File: src/rtl/coin_pkg.sv
// Shared coin codes, channel state encoding and default timing for the coin acceptor.
package coin_pkg;
  localparam logic [1:0] COIN_NONE = 2'b00;
  localparam logic [1:0] COIN_5    = 2'b01;
  localparam logic [1:0] COIN_10   = 2'b10;

  localparam int DB_CYCLES_DFLT  = 4;
  localparam int JAM_CYCLES_DFLT = 64;
  localparam int CNT_W_DFLT      = 7;

  typedef enum logic [2:0] {
    IDLE,
    DEB_HI,
    HELD,
    DEB_LO,
    JAM
  } chan_state_t;
endpackage

File: src/rtl/coin_acceptor_if.sv
// Coin acceptor signal bundle: raw sensors in, coin codes and jam status out.
// COIN_TALLY_EN adds the tally output.
interface coin_acceptor_if;
  import coin_pkg::*;

  // Handshake: coin_out is a one-cycle strobe with no ready; the consumer must take
  // every non-zero code in the cycle it appears, and at most one code is shown per cycle.
  logic        sense_5;
  logic        sense_10;
  logic [1:0]  coin_out;
  logic        reject;
  logic        jam;
  chan_state_t state_5;
  chan_state_t state_10;
`ifdef COIN_TALLY_EN
  logic [15:0] tally;

  modport master (input sense_5, sense_10,
                  output coin_out, reject, jam, state_5, state_10, tally);
  modport slave  (output sense_5, sense_10,
                  input coin_out, reject, jam, state_5, state_10, tally);
`else
  modport master (input sense_5, sense_10,
                  output coin_out, reject, jam, state_5, state_10);
  modport slave  (output sense_5, sense_10,
                  input coin_out, reject, jam, state_5, state_10);
`endif
endinterface

File: src/rtl/coin_chan.sv
// One coin slot: 2-flop synchroniser, debounce/jam FSM and sample counter.
// Produces a credit strobe on coin release and a jam_enter strobe on jam detection.
module coin_chan
  import coin_pkg::*;
#(
  parameter int DB_CYCLES  = DB_CYCLES_DFLT,
  parameter int JAM_CYCLES = JAM_CYCLES_DFLT,
  parameter int CNT_W      = CNT_W_DFLT
) (
  input  logic        clk,
  input  logic        rst,
  input  logic        sense,
  output logic        credit,
  output logic        jam_enter,
  output logic        in_jam,
  output chan_state_t state
);
  localparam logic [CNT_W-1:0] DB_L  = CNT_W'(DB_CYCLES);
  localparam logic [CNT_W-1:0] JAM_L = CNT_W'(JAM_CYCLES);

  logic             s1, s2;
  logic [1:0]       vld;
  logic             armed;
  chan_state_t      state_nxt;
  logic [CNT_W-1:0] cnt, cnt_nxt, cnt_inc;

  // A coin already in the slot across reset is discarded: the channel only arms
  // once a genuine (post-synchroniser-fill) low sample has been seen.
  always_ff @(posedge clk) begin
    if (rst) begin
      s1    <= 1'b0;
      s2    <= 1'b0;
      vld   <= 2'b00;
      armed <= 1'b0;
    end else begin
      s1  <= sense;
      s2  <= s1;
      vld <= {vld[0], 1'b1};
      if (vld[1] && !s2) armed <= 1'b1;
    end
  end

  always_ff @(posedge clk) begin
    if (rst) begin
      state <= IDLE;
      cnt   <= '0;
    end else begin
      state <= state_nxt;
      cnt   <= cnt_nxt;
    end
  end

  assign cnt_inc = cnt + CNT_W'(1);

  always_comb begin
    state_nxt = state;
    cnt_nxt   = cnt;
    case (state)
      IDLE: begin
        cnt_nxt = '0;
        if (s2 && armed) begin
          state_nxt = DEB_HI;
          cnt_nxt   = CNT_W'(1);
        end
      end
      DEB_HI: begin
        if (!s2)                 begin state_nxt = IDLE; cnt_nxt = '0; end
        else if (cnt_inc == DB_L) begin state_nxt = HELD; cnt_nxt = '0; end
        else                     cnt_nxt = cnt_inc;
      end
      HELD: begin
        if (!s2)                   begin state_nxt = DEB_LO; cnt_nxt = CNT_W'(1); end
        else if (cnt_inc == JAM_L) begin state_nxt = JAM;    cnt_nxt = '0; end
        else                       cnt_nxt = cnt_inc;
      end
      DEB_LO: begin
        if (s2)                   begin state_nxt = HELD; cnt_nxt = '0; end
        else if (cnt_inc == DB_L) begin state_nxt = IDLE; cnt_nxt = '0; end
        else                      cnt_nxt = cnt_inc;
      end
      JAM: begin
        if (s2)                   cnt_nxt = '0;
        else if (cnt_inc == DB_L) begin state_nxt = IDLE; cnt_nxt = '0; end
        else                      cnt_nxt = cnt_inc;
      end
      default: begin
        state_nxt = IDLE;
        cnt_nxt   = '0;
      end
    endcase
  end

  always_comb begin
    credit    = (state == DEB_LO) && !s2 && (cnt_inc == DB_L);
    jam_enter = (state == HELD) && s2 && (cnt_inc == JAM_L);
    in_jam    = (state == JAM);
  end
endmodule

File: src/rtl/coin_acceptor.sv
// Coin acceptor top: two debounced channels, one-code-per-cycle arbitration, registered outputs.
// Build with COIN_TALLY_EN to add a saturating credited-value tally.
module coin_acceptor
  import coin_pkg::*;
#(
  parameter int DB_CYCLES  = DB_CYCLES_DFLT,
  parameter int JAM_CYCLES = JAM_CYCLES_DFLT,
  parameter int CNT_W      = CNT_W_DFLT
) (
  input logic             clk,
  input logic             rst,
  coin_acceptor_if.master bus
);
  logic        credit_5, credit_10;
  logic        jam_enter_5, jam_enter_10;
  logic        in_jam_5, in_jam_10;
  chan_state_t st_5, st_10;
  logic        pend_5, pend_10;
  logic        serve_5, serve_10;
  logic [1:0]  coin_q;
  logic        reject_q, jam_q;

  coin_chan #(.DB_CYCLES(DB_CYCLES), .JAM_CYCLES(JAM_CYCLES), .CNT_W(CNT_W)) u_chan_5 (
    .clk(clk), .rst(rst), .sense(bus.sense_5),
    .credit(credit_5), .jam_enter(jam_enter_5), .in_jam(in_jam_5), .state(st_5)
  );

  coin_chan #(.DB_CYCLES(DB_CYCLES), .JAM_CYCLES(JAM_CYCLES), .CNT_W(CNT_W)) u_chan_10 (
    .clk(clk), .rst(rst), .sense(bus.sense_10),
    .credit(credit_10), .jam_enter(jam_enter_10), .in_jam(in_jam_10), .state(st_10)
  );

  // The 5-unit channel wins ties; a waiting 10-unit credit goes out the next cycle.
  assign serve_5  = pend_5;
  assign serve_10 = pend_10 && !pend_5;

  always_ff @(posedge clk) begin
    if (rst) begin
      pend_5   <= 1'b0;
      pend_10  <= 1'b0;
      coin_q   <= COIN_NONE;
      reject_q <= 1'b0;
      jam_q    <= 1'b0;
    end else begin
      pend_5   <= credit_5  || (pend_5  && !serve_5);
      pend_10  <= credit_10 || (pend_10 && !serve_10);
      coin_q   <= serve_5 ? COIN_5 : (serve_10 ? COIN_10 : COIN_NONE);
      reject_q <= jam_enter_5 || jam_enter_10;
      jam_q    <= in_jam_5 || in_jam_10;
    end
  end

  assign bus.coin_out = coin_q;
  assign bus.reject   = reject_q;
  assign bus.jam      = jam_q;
  assign bus.state_5  = st_5;
  assign bus.state_10 = st_10;

`ifdef COIN_TALLY_EN
  logic [15:0] tally_q;
  logic [16:0] tally_sum;

  assign tally_sum = {1'b0, tally_q} + 17'((coin_q == COIN_5) ? 2'd1 :
                                          (coin_q == COIN_10) ? 2'd2 : 2'd0);

  always_ff @(posedge clk) begin
    if (rst)             tally_q <= '0;
    else if (tally_sum[16]) tally_q <= 16'hFFFF;
    else                 tally_q <= tally_sum[15:0];
  end

  assign bus.tally = tally_q;
`endif
endmodule
File: src/flat_wrapper.sv
// flat-port wrapper written by rule: the top's interface ports become plain ports
module coin_acceptor_flat import coin_pkg::*;
#(
  parameter int DB_CYCLES  = DB_CYCLES_DFLT,
  parameter int JAM_CYCLES = JAM_CYCLES_DFLT,
  parameter int CNT_W      = CNT_W_DFLT
)
  (clk, rst, bus_sense_5, bus_sense_10, bus_coin_out, bus_reject, bus_jam, bus_state_5, bus_state_10);
  coin_acceptor_if bus_i ();
  input logic clk;
  input logic rst;
  input wire logic [$bits(bus_i.sense_5)-1:0] bus_sense_5;
  input wire logic [$bits(bus_i.sense_10)-1:0] bus_sense_10;
  output wire logic [$bits(bus_i.coin_out)-1:0] bus_coin_out;
  output wire logic [$bits(bus_i.reject)-1:0] bus_reject;
  output wire logic [$bits(bus_i.jam)-1:0] bus_jam;
  output wire logic [$bits(bus_i.state_5)-1:0] bus_state_5;
  output wire logic [$bits(bus_i.state_10)-1:0] bus_state_10;
  assign bus_i.sense_5 = bus_sense_5;
  assign bus_i.sense_10 = bus_sense_10;
  assign bus_coin_out = bus_i.coin_out;
  assign bus_reject = bus_i.reject;
  assign bus_jam = bus_i.jam;
  assign bus_state_5 = bus_i.state_5;
  assign bus_state_10 = bus_i.state_10;
  coin_acceptor #(.DB_CYCLES(DB_CYCLES), .JAM_CYCLES(JAM_CYCLES), .CNT_W(CNT_W)) u_core (.clk(clk), .rst(rst), .bus(bus_i));
endmodule
File: config.mk
export PLATFORM = ihp-sg13g2
export DESIGN_NAME = coin_acceptor_flat
export DESIGN_NICKNAME = d
export VERILOG_FILES = /design/src/rtl/coin_pkg.sv /design/src/rtl/coin_acceptor_if.sv /design/src/rtl/coin_chan.sv /design/src/rtl/coin_acceptor.sv /design/src/flat_wrapper.sv
export SDC_FILE = /design/constraint.sdc
export NUM_CORES = 1
export LEC_CHECK = 0
export BUFFER_PORTS_ARGS = -buffer_cell sg13g2_buf_2
export CORE_ASPECT_RATIO = 1.4
export CORE_MARGIN = 20
export CORE_UTILIZATION = 54
export DETAILED_ROUTE_END_ITERATION = 8
export HOLD_SLACK_MARGIN = 0.03
export PLACE_DENSITY = 0.78
export SYNTH_ARGS = -nofsm -noshare
export SYNTH_HDL_FRONTEND = slang
export SYNTH_SLANG_ARGS = --single-unit
File: constraint.sdc
create_clock -name clk -period 0.9 [get_ports clk]
set_input_delay 0.18 -clock clk [delete_from_list [all_inputs] [get_ports clk]]
set_output_delay 0.18 -clock clk [all_outputs]
set_load 0.01 [all_outputs]
After elaboration in Yosys (flattened, before gate mapping):

Cells that the tools add are included.
Widths: inputs -> output; s select.

* memory bits (writable): 0
* bits in latches: 0
* register bits after elaboration: 36
* bits in read-only memories: 0
* bits of input ports: 4
* logic and storage cells: 106
* output and inout port bits: 10
* memories: 0

* reduce and logical (&&, ||, !) cells: 28
* bitwise gates (word level): 0
* $lt $le $gt $ge: 0
* multiply operators: 0
* eq/ne operators: 20
* multiplexer cells: 36
* add/subtract/negate cells: 2
* div/mod/pow operators: 0
* shift-type cells: 0

Operator list (count)
* $mux 7: 10
* $pmux 7 s4: 2
* $mux 3: 16
* $pmux 3 s5: 2
* $add 7x1->7 const B: 2
* $eq 7x3->1 const B: 2
* $eq 7x7->1 const B: 2
* $logic_and 1x1->1: 14
* $eq 3x2->1 const B: 4
* $ne 3x3->1 const B: 4
* $ne 2x2->1 const B: 4
* $reduce_and 4->1: 2
* $eq 3x1->1 const B: 2
* $eq 3x3->1 const B: 2
* $logic_not 3->1: 2
* $reduce_or 2->1: 3
* $mux 1: 5
* $logic_not 1->1: 4
* $logic_or 1x1->1: 3
* $mux 2: 1

Depth between registers and ports, before layout:

Gate-level depths: netlist (run 1).

* depth in word-level cells: 5
* mapped depth: 6
* mapped depth without buffers: 5

By module:

From an unflattened synthesis (run 1), not the netlist that was laid out.

* cell total of the unflattened synthesis: 212
* area total of the unflattened synthesis: 3458.1 um2

By module, submodules not included
* coin_chan at u_core.u_chan_5: cells each 103, times used 1, area an instance 1602.0 um2, sequential area each 734.8 um2
* coin_chan at u_core.u_chan_10: cells each 92, times used 1, area an instance 1458.7 um2, sequential area each 734.8 um2
* coin_acceptor: cells each 17, times used 1, area an instance 397.4 um2, sequential area each 293.9 um2

Least setup slack after synthesis (run 1):

OpenSTA, ideal clock, no wires.

* path kind: reg2reg
* start point: reg u_core.u_chan_5.state[0]
* end point: reg u_core.u_chan_5.cnt[2]
* period minus slack after synthesis: 1004 ps
* path slack: -104 ps
* arrival time: 877 ps
* path buffers: 1
* stages on the path, launching flop included: 7
* setup time: 127 ps
* data required time: 773 ps
* cells stage by stage: dfrbpq_1 > buf_16 > nor2_2 > nand2_2 > o21ai_1 > o21ai_1 > nor3_2

* longest elaborated chain between the ends: 3
* elaborated cells on any way between the ends: 7
* those cells by class: eq/ne: 4; mux: 1; reduce/logical: 2

RTL lines
* from (decl): line coin_chan.sv:16 `output chan_state_t state`
* from (signal assigned): line coin_chan.sv:48 `state <= state_nxt;`
* $eq 3x2->1 / $eq 3x3->1 (equally long branches): line coin_chan.sv:58 `case (state)`
* $reduce_or 2->1 (no source line)
* $pmux 7 s4 *: line coin_chan.sv:58
* to (signal assigned): line coin_chan.sv:49 `cnt <= cnt_nxt;`
* to (decl): line coin_chan.sv:25 `logic [CNT_W-1:0] cnt, cnt_nxt, cnt_inc;`

Every way passes the cells marked *; elsewhere a longest branch is shown, timed or not.
A chain may end at the register's enable or synchronous reset.

Worst setup path in the final report (run 1):

* start point: reg u_core.u_chan_5.s2
* end point: reg u_core.u_chan_5.state[0]

* longest elaborated chain between the ends: 3
* elaborated cells on any way between the ends: 10
* those cells by class: eq/ne: 4; mux: 4; reduce/logical: 2

RTL lines
* from (decl): line coin_chan.sv:21 `logic s1, s2;`
* from (signal assigned): line coin_chan.sv:32 `s2 <= 1'b0;`
* from (signal assigned): line coin_chan.sv:37 `s2 <= s1;`
* $logic_and 1x1->1: line coin_chan.sv:61 `if (s2 && armed) begin`
* $ne 2x2->1 (no source line)
* $reduce_and 4->1 (no source line)

Several ways; a longest one is shown, not always the timed one.

==> results of run 1 <==
## where the power goes
| part | switching, mW | internal, mW |
|---|---|---|
| sequential | 0.0457 | 2.13 |
| combinational | 0.243 | 0.199 |
| clock | 0.384 | 0.399 |
## state kept, by name, summed over array words and instances (netlist names)
name,count
u_core.u_chan_10.cnt,7
u_core.u_chan_5.cnt,7
u_core.u_chan_10.state,3
u_core.u_chan_5.state,3
u_core.bus.coin_out,2
u_core.bus.jam,1
u_core.bus.reject,1
u_core.pend_10,1
u_core.pend_5,1
u_core.u_chan_10.armed,1
u_core.u_chan_10.s1,1
u_core.u_chan_10.s2,1
u_core.u_chan_10.vld,1
u_core.u_chan_5.armed,1
u_core.u_chan_5.s1,1
u_core.u_chan_5.s2,1
u_core.u_chan_5.vld,1
## area by class of cell
class	count	area (sq um)
Sequential cell	34	1690
Multi-Input combinational cell	152	1620
Fill cell	267	1420
Timing Repair Buffer	96	849
Tie cell	34	247
Clock buffer	10	138
Inverter	10	59.9
Clock inverter	6	32.7
## routing by layer
metal / share of wire / vias to the layer above / track usage
Metal5: 0.0032 / - / 0
Metal1: - / 972 / -
Metal3: 0.37 / 50 / 0.0925
Metal2: 0.57 / 760 / 0.183
Metal4: 0.055 / 3 / 0.00303
## timing repair
item	4_1_cts	5_1_grt
pin swaps	25	29
endpoints found under the setup margin	24	25
gates resized for setup	21	30
setup buffers	10	6
## synth_stat cells, types with 2 or more instances
cell type	instances	area, sq um
a21o_1	3	38.1
a21oi_1	17	154
a22oi_1	3	32.5
and2_1	4	36.3
and3_1	2	25.4
and4_1	6	87.1
buf_16	2	90.7
buf_2	2	18.1
buf_4	2	29.0
buf_8	2	47.2
dfrbpq_1	34	1670
inv_1	9	49.0
nand2_1	14	102
nand2b_1	4	36.3
nand3_1	16	145
nand3b_1	4	50.8
nand4_1	6	65.3
nor2_1	24	174
nor2b_1	9	81.6
nor3_1	4	36.3
nor3_2	2	32.7
nor4_1	2	21.8
o21ai_1	14	127
xnor2_1	5	72.6
xor2_1	6	87.1
## metrics by stage
stage,std cells,TNS [ns],total power [mW]
3_5_place_dp,313,-1.38,2.56
4_1_cts,336,-0.436,3.34
6_report,342,-0.625,3.40
2_1_floorplan,239,-0.247,2.52
5_1_grt,342,-2.15,3.52
3_3_place_gp,313,-0.786,2.56
## cell families after synthesis
group,Yosys count
AO/OA/AOI/OAI,38
AND/OR/NAND/NOR,102
buffers and inverters,19
XOR/XNOR,11
multiplexers,1
flip-flops,34
other,1
## path summary, 6_finish.rpt
check                                        start                       end  slack, ns  depth (start not counted)
worst max-delay path            u_core.u_chan_5.s2  u_core.u_chan_5.state[0]      -0.08                          6
worst min register to register  u_core.u_chan_5.s1        u_core.u_chan_5.s2       0.26                          1
worst max register to register  u_core.u_chan_5.s2  u_core.u_chan_5.state[0]      -0.08                          6
worst min-delay path                  bus_sense_10       u_core.u_chan_10.s1        0.1                          2
==> key figures, run 1 <==
Status
  • Status: complete, but fails checks
  • Violated checks: negative setup slack

STA
  • Fmax: 1020 MHz
  • Max-fanout violation count: 0
  • Final Setup Violations: 16
  • Max-Slew Margin vs Limit: 0.932
  • Max Clock Skew: 0.00731 ns
  • Final worst setup slack: -0.0840 ns
  • Final Max Slew Viols: 0
  • Final Hold Viols: 0
  • Worst Max-Slew Pin Slew: 0.170 ns
  • RSZ-0062 raised after global routing: yes
  • Period minus WS final: 0.984 ns
  • Period utilisation layout: 1.09
  • Hold_ws: 0.0983 ns

Hold path
  • HP Class: primary input to register

Logic synthesis
  • Largest family of logic cells by synthesized area: simple AND/OR/NAND/NOR gates
  • Simple logic cell fraction of the synthesized area: 0.280
  • Xor/xnor cell area share of the yosys netlist: 0.0466
  • Mean post-synth cell area: 16.6 sq um
  • Post-synthesis mux area share: 0.00530
  • Main synth FF type: dfrbpq_1
  • Compound-Gate Fraction of Synth Area: 0.107
  • Post-synthesis cell count: 206
  • Mapped Area: 0.00342 sq mm
  • Sequential share of the synthesized area: 0.487
  • Count of cell types in the netlist: 35
  • YS warnings: 1
  • Synthesized flop and latch total: 34

Drt
  • Post-route antenna net violation count: 0
  • DRC: 0
  • Vias per cell: 5.22
  • Routed wire length per instance: 19.1 um
  • Metal4 wire length: 362 um
  • DRT Pass-1 Iters: 4
  • 1st-iter DRT viols: 147
  • Vias after detailed routing: 1785
  • Final WL: 6530 um
  • Metal3 routed WL: 2410 um
  • Metal2 Wirelength: 3740 um

Layout
  • Most frequent cells in the layout: buf_1, tiehi, buf_2
  • Antenna diode count: 0
  • Share of cells above drive strength 1: 0.257
  • Syn-to-layout area delta: 35.5%
  • Most common cell after layout, fill and taps aside: buf_1
  • Post-layout nets: 341
  • Final Util: 0.766
  • Post-route cell area: 0.00464 sq mm

CTS
  • H-tree Lvls: 3
  • Clock buffer depth: 2
  • CTS buffer count: 9
  • Hold buffer count at cts: 0
  • Clock-pin slew on the worst setup and hold paths: 0.04 ns
  • Clock Latency Late Sink: 0.23 ns
  • Sink Count: 34
  • Root Buffer: buf_4
  • CTS tree: done

Floorplan
  • Die height: 134 um
  • Die Width: 107 um
  • Initial cell density of the core: 0.566
  • Core Area: 0.00605 sq mm
  • Tapcell Cnt: 0
  • Die area: 0.0144 sq mm
  • Cell Rows: 24
  • IO Pins: 14

Flow run
  • Number of max-cap violations: 0

Critical path
  • Critical Path Max Stage Delay: 0.21 ns
  • Crit path launch type: register
  • Crit-path slowest cell: dfrbpq_2
  • Cell mode on critical path: buf_1
  • Max Fanout on Critical Path: 5
  • CP Class: register to register
  • Worst Path Buf+Inv: 3
  • Top Family by Delay on Critical Path: buffers and inverters
  • Required time at the worst-slack endpoint: 1.00 ns
  • Crit. End Element: register
  • WP data arrival: 1.09 ns
  • Worst path cell trace: buf_1, buf_2, mux2_1, a22oi_1, buf_1, and4_1

Placement
  • Dpl cell area: 0.00413 sq mm
  • Place WS: -0.174 ns
  • HPWL Detailed: 4490 um
  • IO buf count: 13
  • Gp weighted congestion: 0.475

GRT
  • Remaining Overflow, GRT: 0
  • Largest net degree at the start of global routing: 9
  • Tot GR Track Use: 0.0670
  • First-pass GRT wire length: 10400 um
  • Initial antenna violation count: 0
  • Vias in the first global route: 1814

Power
  • Static leakage: 116 nW
  • Max VDD drop: 6.83 mV
  • Power density cells: 732 mW/mm^2
Power figures use the tool's default switching activity.
==> run 2, diff against run 1 <==
- CTS_BUF_LIST: default -> sg13g2_buf_16
==> run 2 against run 1 <==
The run still ends with negative setup slack unresolved. Critical path depth shrank 1. Count of clock-buffer cells in the layout is 1 lower. Final cell count shrank 0.88%. Final area is 4.9% higher. Maximum frequency shrank 5.0%. Flip-flop and latch count unchanged.
==> key figures, run 2 (synthesis results as in run 1) <==
Floorplan
  • Initial cell density of the core: 0.566
  • Die height: 134 um
  • Cell Rows: 24
  • IO Pins: 14
  • Core Area: 0.00605 sq mm
  • Die area: 0.0144 sq mm
  • Tapcell Cnt: 0
  • Die Width: 107 um

CTS
  • Clock Latency Late Sink: 0.16 ns
  • Sink Count: 34
  • Clock-pin slew on the worst setup and hold paths: 0.02 ns
  • Root Buffer: buf_16
  • Clock buffer depth: 2
  • H-tree Lvls: 3
  • CTS buffer count: 9
  • Hold buffer count at cts: 0
  • CTS tree: done

GRT
  • Tot GR Track Use: 0.0689
  • Vias in the first global route: 1849
  • Largest net degree at the start of global routing: 9
  • Initial antenna violation count: 0
  • Remaining Overflow, GRT: 0
  • First-pass GRT wire length: 10800 um

Power
  • Power density cells: 953 mW/mm^2
  • Static leakage: 116 nW
  • Max VDD drop: 9.72 mV

Drt
  • 1st-iter DRT viols: 153
  • Vias after detailed routing: 1899
  • Vias per cell: 5.60
  • Routed wire length per instance: 20.8 um
  • DRT Pass-1 Iters: 4
  • DRC: 0
  • Final WL: 7040 um
  • Post-route antenna net violation count: 0

Layout
  • Most common cell after layout, fill and taps aside: buf_1
  • Final Util: 0.803
  • Most frequent cells in the layout: buf_1, tiehi, buf_2
  • Syn-to-layout area delta: 42.0%
  • Post-layout nets: 338
  • Antenna diode count: 0
  • Top Registers: u_core.u_chan_10.cnt x7, u_core.u_chan_5.cnt x7
  • Share of cells above drive strength 1: 0.251

Critical path
  • Crit path launch type: register
  • R2R Setup Slk: -0.14 ns
  • Worst path cell trace: nor4_2, nand3_1, a221oi_1, nand4_1, o21ai_1
  • Crit-path slowest cell: a221oi_1
  • Worst R2R End: u_core.u_chan_10.state[1]
  • Max Fanout on Critical Path: 2
  • Reg2Reg Depth: 5
  • WP data arrival: 1.06 ns
  • Critical Path Max Stage Delay: 0.20 ns
  • Required time at the worst-slack endpoint: 0.93 ns
  • CP Class: register to register
  • Crit Reg-Reg Startpoint: u_core.u_chan_10.cnt[5]
  • Crit. End Element: register

STA
  • RSZ-0062 raised after global routing: yes
  • Hold_ws: 0.172 ns
  • Worst Max-Slew Pin Slew: 0.168 ns
  • Max-Slew Margin vs Limit: 0.933
  • Period utilisation layout: 1.15
  • Fmax: 966 MHz
  • Period minus WS final: 1.04 ns
  • Final Hold Viols: 0
  • Final Max Slew Viols: 0
  • Final worst setup slack: -0.136 ns
  • Setup tns final: -0.904 ns
  • Max Clock Skew: 0.00349 ns
  • Final Setup Violations: 17
  • Max-fanout violation count: 0

Placement
  • IO buf count: 13
  • Gp weighted congestion: 0.475
  • Place WS: -0.174 ns
  • HPWL Detailed: 4490 um

Flow run
  • Number of max-cap violations: 0

Hold path
  • Hold path depth: 2
  • Hold Crit Start: bus_sense_10
  • HP Class: primary input to register
  • WHS Endpoint: u_core.u_chan_10.s1

Status
  • Violated checks: negative setup slack
  • Status: complete, but fails checks
==> run 2: power by group <==
part | switching (mW) | internal (mW) | total [mW]
sequential | 0.0446 | 2.14 | 2.18
clock | 0.554 | 1.47 | 2.03
combinational | 0.236 | 0.189 | 0.425
total | 0.835 | 3.80 | 4.63
==> run 2: what timing repair did <==
| item | CTS | global route |
|---|---|---|
| setup buffers | 9 | 2 |
| endpoints found under the setup margin | 23 | 23 |
| pin swaps | 27 | 25 |
| resized for setup | 19 | 30 |
==> run 2: worst max path at each step <==
stage / startpoint / endpoint / slack [ns] / cells after the start
after floorplan: u_core.u_chan_5.state[1] / u_core.u_chan_5.cnt[2] / -0.05 / 6
after global placement: u_core.u_chan_5.cnt[2] / u_core.pend_5 / -0.08 / 4
after detailed placement: u_core.u_chan_5.cnt[2] / u_core.pend_5 / -0.17 / 4
after CTS: u_core.u_chan_5.cnt[2] / u_core.u_chan_5.state[2] / -0.07 / 5
after global routing: u_core.u_chan_10.cnt[3] / u_core.u_chan_10.state[1] / -0.15 / 5
final: u_core.u_chan_10.cnt[5] / u_core.u_chan_10.state[1] / -0.14 / 5
==> run 2: per-layer routing <==
metal / global-route usage / share of wire / vias to the layer above / routed length, um
Metal1: - / - / 971 / -
Metal4: 0.00303 / 0.074 / 2 / 523
Metal3: 0.0910 / 0.37 / 81 / 2600
Metal2: 0.194 / 0.55 / 845 / 3910
Metal5: 0 / 0.00085 / - / 6
==> run 2: cell type report <==
cell class	count	area, sq um
multi-input combinational	152	1590
clock inverter	7	38.1
timing repair buffer	93	818
clock buffer	9	408
inverter	10	65.3
tie	34	247
sequential	34	1690
fill	235	1190
==> run 2: through the flow <==
stage	area, sq um	instances	power (mW)
finish	4860	339	4.63
global route	4860	339	4.75
CTS	4710	338	4.61
detailed placement	4130	313	2.56
global placement	4130	313	2.56
floorplan	3710	239	2.52
==> run 2: worst max-delay path: cells and delay by family, from the launching register on <==
family	cells	cell delay, ns
simple gates	3	0.46
compound gates	2	0.26
flops	1	0.19
==> run 3, diff against run 2 <==
- TNS_END_PERCENT: default -> 5
==> run 3 against run 2 <==
Combinational power shrank 12%. Maximum frequency up 3.9%. Via count shrank 6.6%. First-iteration DRC count shrank 19%. Critical endpoint is now u_core.u_chan_5.state[2]. The flow still finishes with violations (negative setup slack). Non-clock buffer count down 10.
==> key figures, run 3 (synthesis results as in run 1) <==
STA
  • Fmax: 1000 MHz
  • Hold_ws: 0.170 ns
  • RSZ-0062 raised after global routing: yes
  • Final Max Slew Viols: 0
  • Max-fanout violation count: 0
  • Final Setup Violations: 18
  • Max Clock Skew: 0.00396 ns
  • Max-Slew Margin vs Limit: 0.918
  • Worst Max-Slew Pin Slew: 0.206 ns
  • Final worst setup slack: -0.0969 ns
  • Period utilisation layout: 1.11
  • Final Hold Viols: 0
  • Period minus WS final: 0.997 ns

Critical path
  • Worst R2R End: u_core.u_chan_5.state[2]
  • WP data arrival: 1.03 ns
  • Worst path cell trace: and4_1, nand3_1, nand3b_1, o21ai_1, and4_1
  • End of the critical path: u_core.u_chan_5.state[2]
  • Crit path launch type: register
  • CP startpoint: u_core.u_chan_5.cnt[0]
  • Cell mode on critical path: and4_1
  • Crit Reg-Reg Startpoint: u_core.u_chan_5.cnt[0]
  • Crit-path slowest cell: and4_1
  • Crit. End Element: register
  • Max Fanout on Critical Path: 3
  • CP Class: register to register
  • R2R Setup Slk: -0.1 ns
  • Top Family by Delay on Critical Path: simple AND/OR/NAND/NOR gates
  • Worst Path Buf+Inv: 0
  • Critical path depth: 5
  • Critical Path Max Stage Delay: 0.19 ns
  • Reg2Reg Depth: 5
  • Required time at the worst-slack endpoint: 0.94 ns

Drt
  • DRC: 0
  • Final WL: 6260 um
  • Vias per cell: 5.39
  • 1st-iter DRT viols: 124
  • Post-route antenna net violation count: 0
  • Routed wire length per instance: 19.0 um
  • Metal3 routed WL: 2270 um
  • DRT Pass-1 Iters: 4
  • Metal4 wire length: 274 um
  • Vias after detailed routing: 1774
  • Metal2 Wirelength: 3710 um

Power
  • Max VDD drop: 8.91 mV
  • Static leakage: 120 nW
  • Pwr Total: 4.60 mW
  • Power density cells: 993 mW/mm^2

CTS
  • Sink Count: 34
  • H-tree Lvls: 3
  • CTS buffer count: 9
  • Clock-pin slew on the worst setup and hold paths: 0.02 ns
  • Hold buffer count at cts: 0
  • Clock Latency Late Sink: 0.16 ns
  • Clock buffer depth: 2
  • CTS tree: done
  • Root Buffer: buf_16

Status
  • Violated checks: negative setup slack
  • Status: complete, but fails checks

Hold path
  • Hold path depth: 2
  • HP Class: primary input to register
  • Hold Crit Start: bus_sense_10

Floorplan
  • Die height: 134 um
  • Cell Rows: 24
  • Core Area: 0.00605 sq mm
  • Die Width: 107 um
  • Initial cell density of the core: 0.566
  • Die area: 0.0144 sq mm
  • Tapcell Cnt: 0
  • IO Pins: 14

Placement
  • Gp weighted congestion: 0.471
  • IO buf count: 13
  • HPWL Detailed: 4640 um

Layout
  • Top Registers: u_core.u_chan_10.cnt x7, u_core.u_chan_5.cnt x7
  • Fill cells: 269
  • Register Area: 0.00169 sq mm
  • Area occupied by multi-input gates: 0.00153 sq mm
  • Share of cells above drive strength 1: 0.182
  • Most common cell after layout, fill and taps aside: buf_1
  • Most frequent cells in the layout: buf_1, tiehi, buf_2
  • Post-layout nets: 328
  • Antenna diode count: 0
  • Syn-to-layout area delta: 35.2%

GRT
  • Tot GR Track Use: 0.0668
  • Vias in the first global route: 1757
  • Initial antenna violation count: 0
  • Largest net degree at the start of global routing: 9
  • First-pass GRT wire length: 10400 um
  • Remaining Overflow, GRT: 0

Flow run
  • Number of max-cap violations: 0
[run 3: what timing repair did]
action | 4_1_cts | 5_1_grt
endpoints found under the hold margin | 0 | 0
resized for setup | 12 | 8
setup endpoints to repair | 23 | 23
pin swaps | 15 | 6
setup buffers | 3 | 0
[run 3: how the worst min path moves through the flow]
stage                                  end
floorplan           u_core.bus.coin_out[1]
global placement    u_core.u_chan_5.vld[1]
detailed placement  u_core.u_chan_5.vld[1]
CTS                    u_core.u_chan_10.s1
global route           u_core.u_chan_10.s1
finish                 u_core.u_chan_10.s1
[run 3: report_power, final]
group / switching [mW] / internal, mW / total (mW)
clock: 0.563 / 1.47 / 2.04
combinational: 0.211 / 0.162 / 0.373
sequential: 0.0543 / 2.14 / 2.19
[run 3: area by class of cell]
type	instances	share of cell area
Clock buffer	9	0.0882
Clock inverter	7	0.00823
Timing Repair Buffer	83	0.143
Tie cell	34	0.0533
Inverter	10	0.0121
Sequential cell	34	0.364
Multi-Input combinational cell	152	0.331
[run 3: stage by stage]
step | util | setup TNS [ns] | area [sq um] | setup WS, ns | std cells
final | 0.765 | -0.933 | 4630 | -0.0969 | 329
after global routing | 0.765 | -2.53 | 4630 | -0.174 | 329
after CTS | 0.762 | -0.925 | 4610 | -0.0942 | 329
after detailed placement | 0.678 | -1.54 | 4110 | -0.136 | 310
after global placement | 0.678 | -0.758 | 4110 | -0.0761 | 310
after floorplan | - | -0.540 | 3670 | -0.0567 | 239
[run 3: metal layers]
metal	track usage	vias up	share of wire
Metal1	-	955	-
Metal2	0.188	764	0.59
Metal3	0.0894	53	0.36
Metal4	0.00168	2	0.044
Metal5	0	-	0.00096
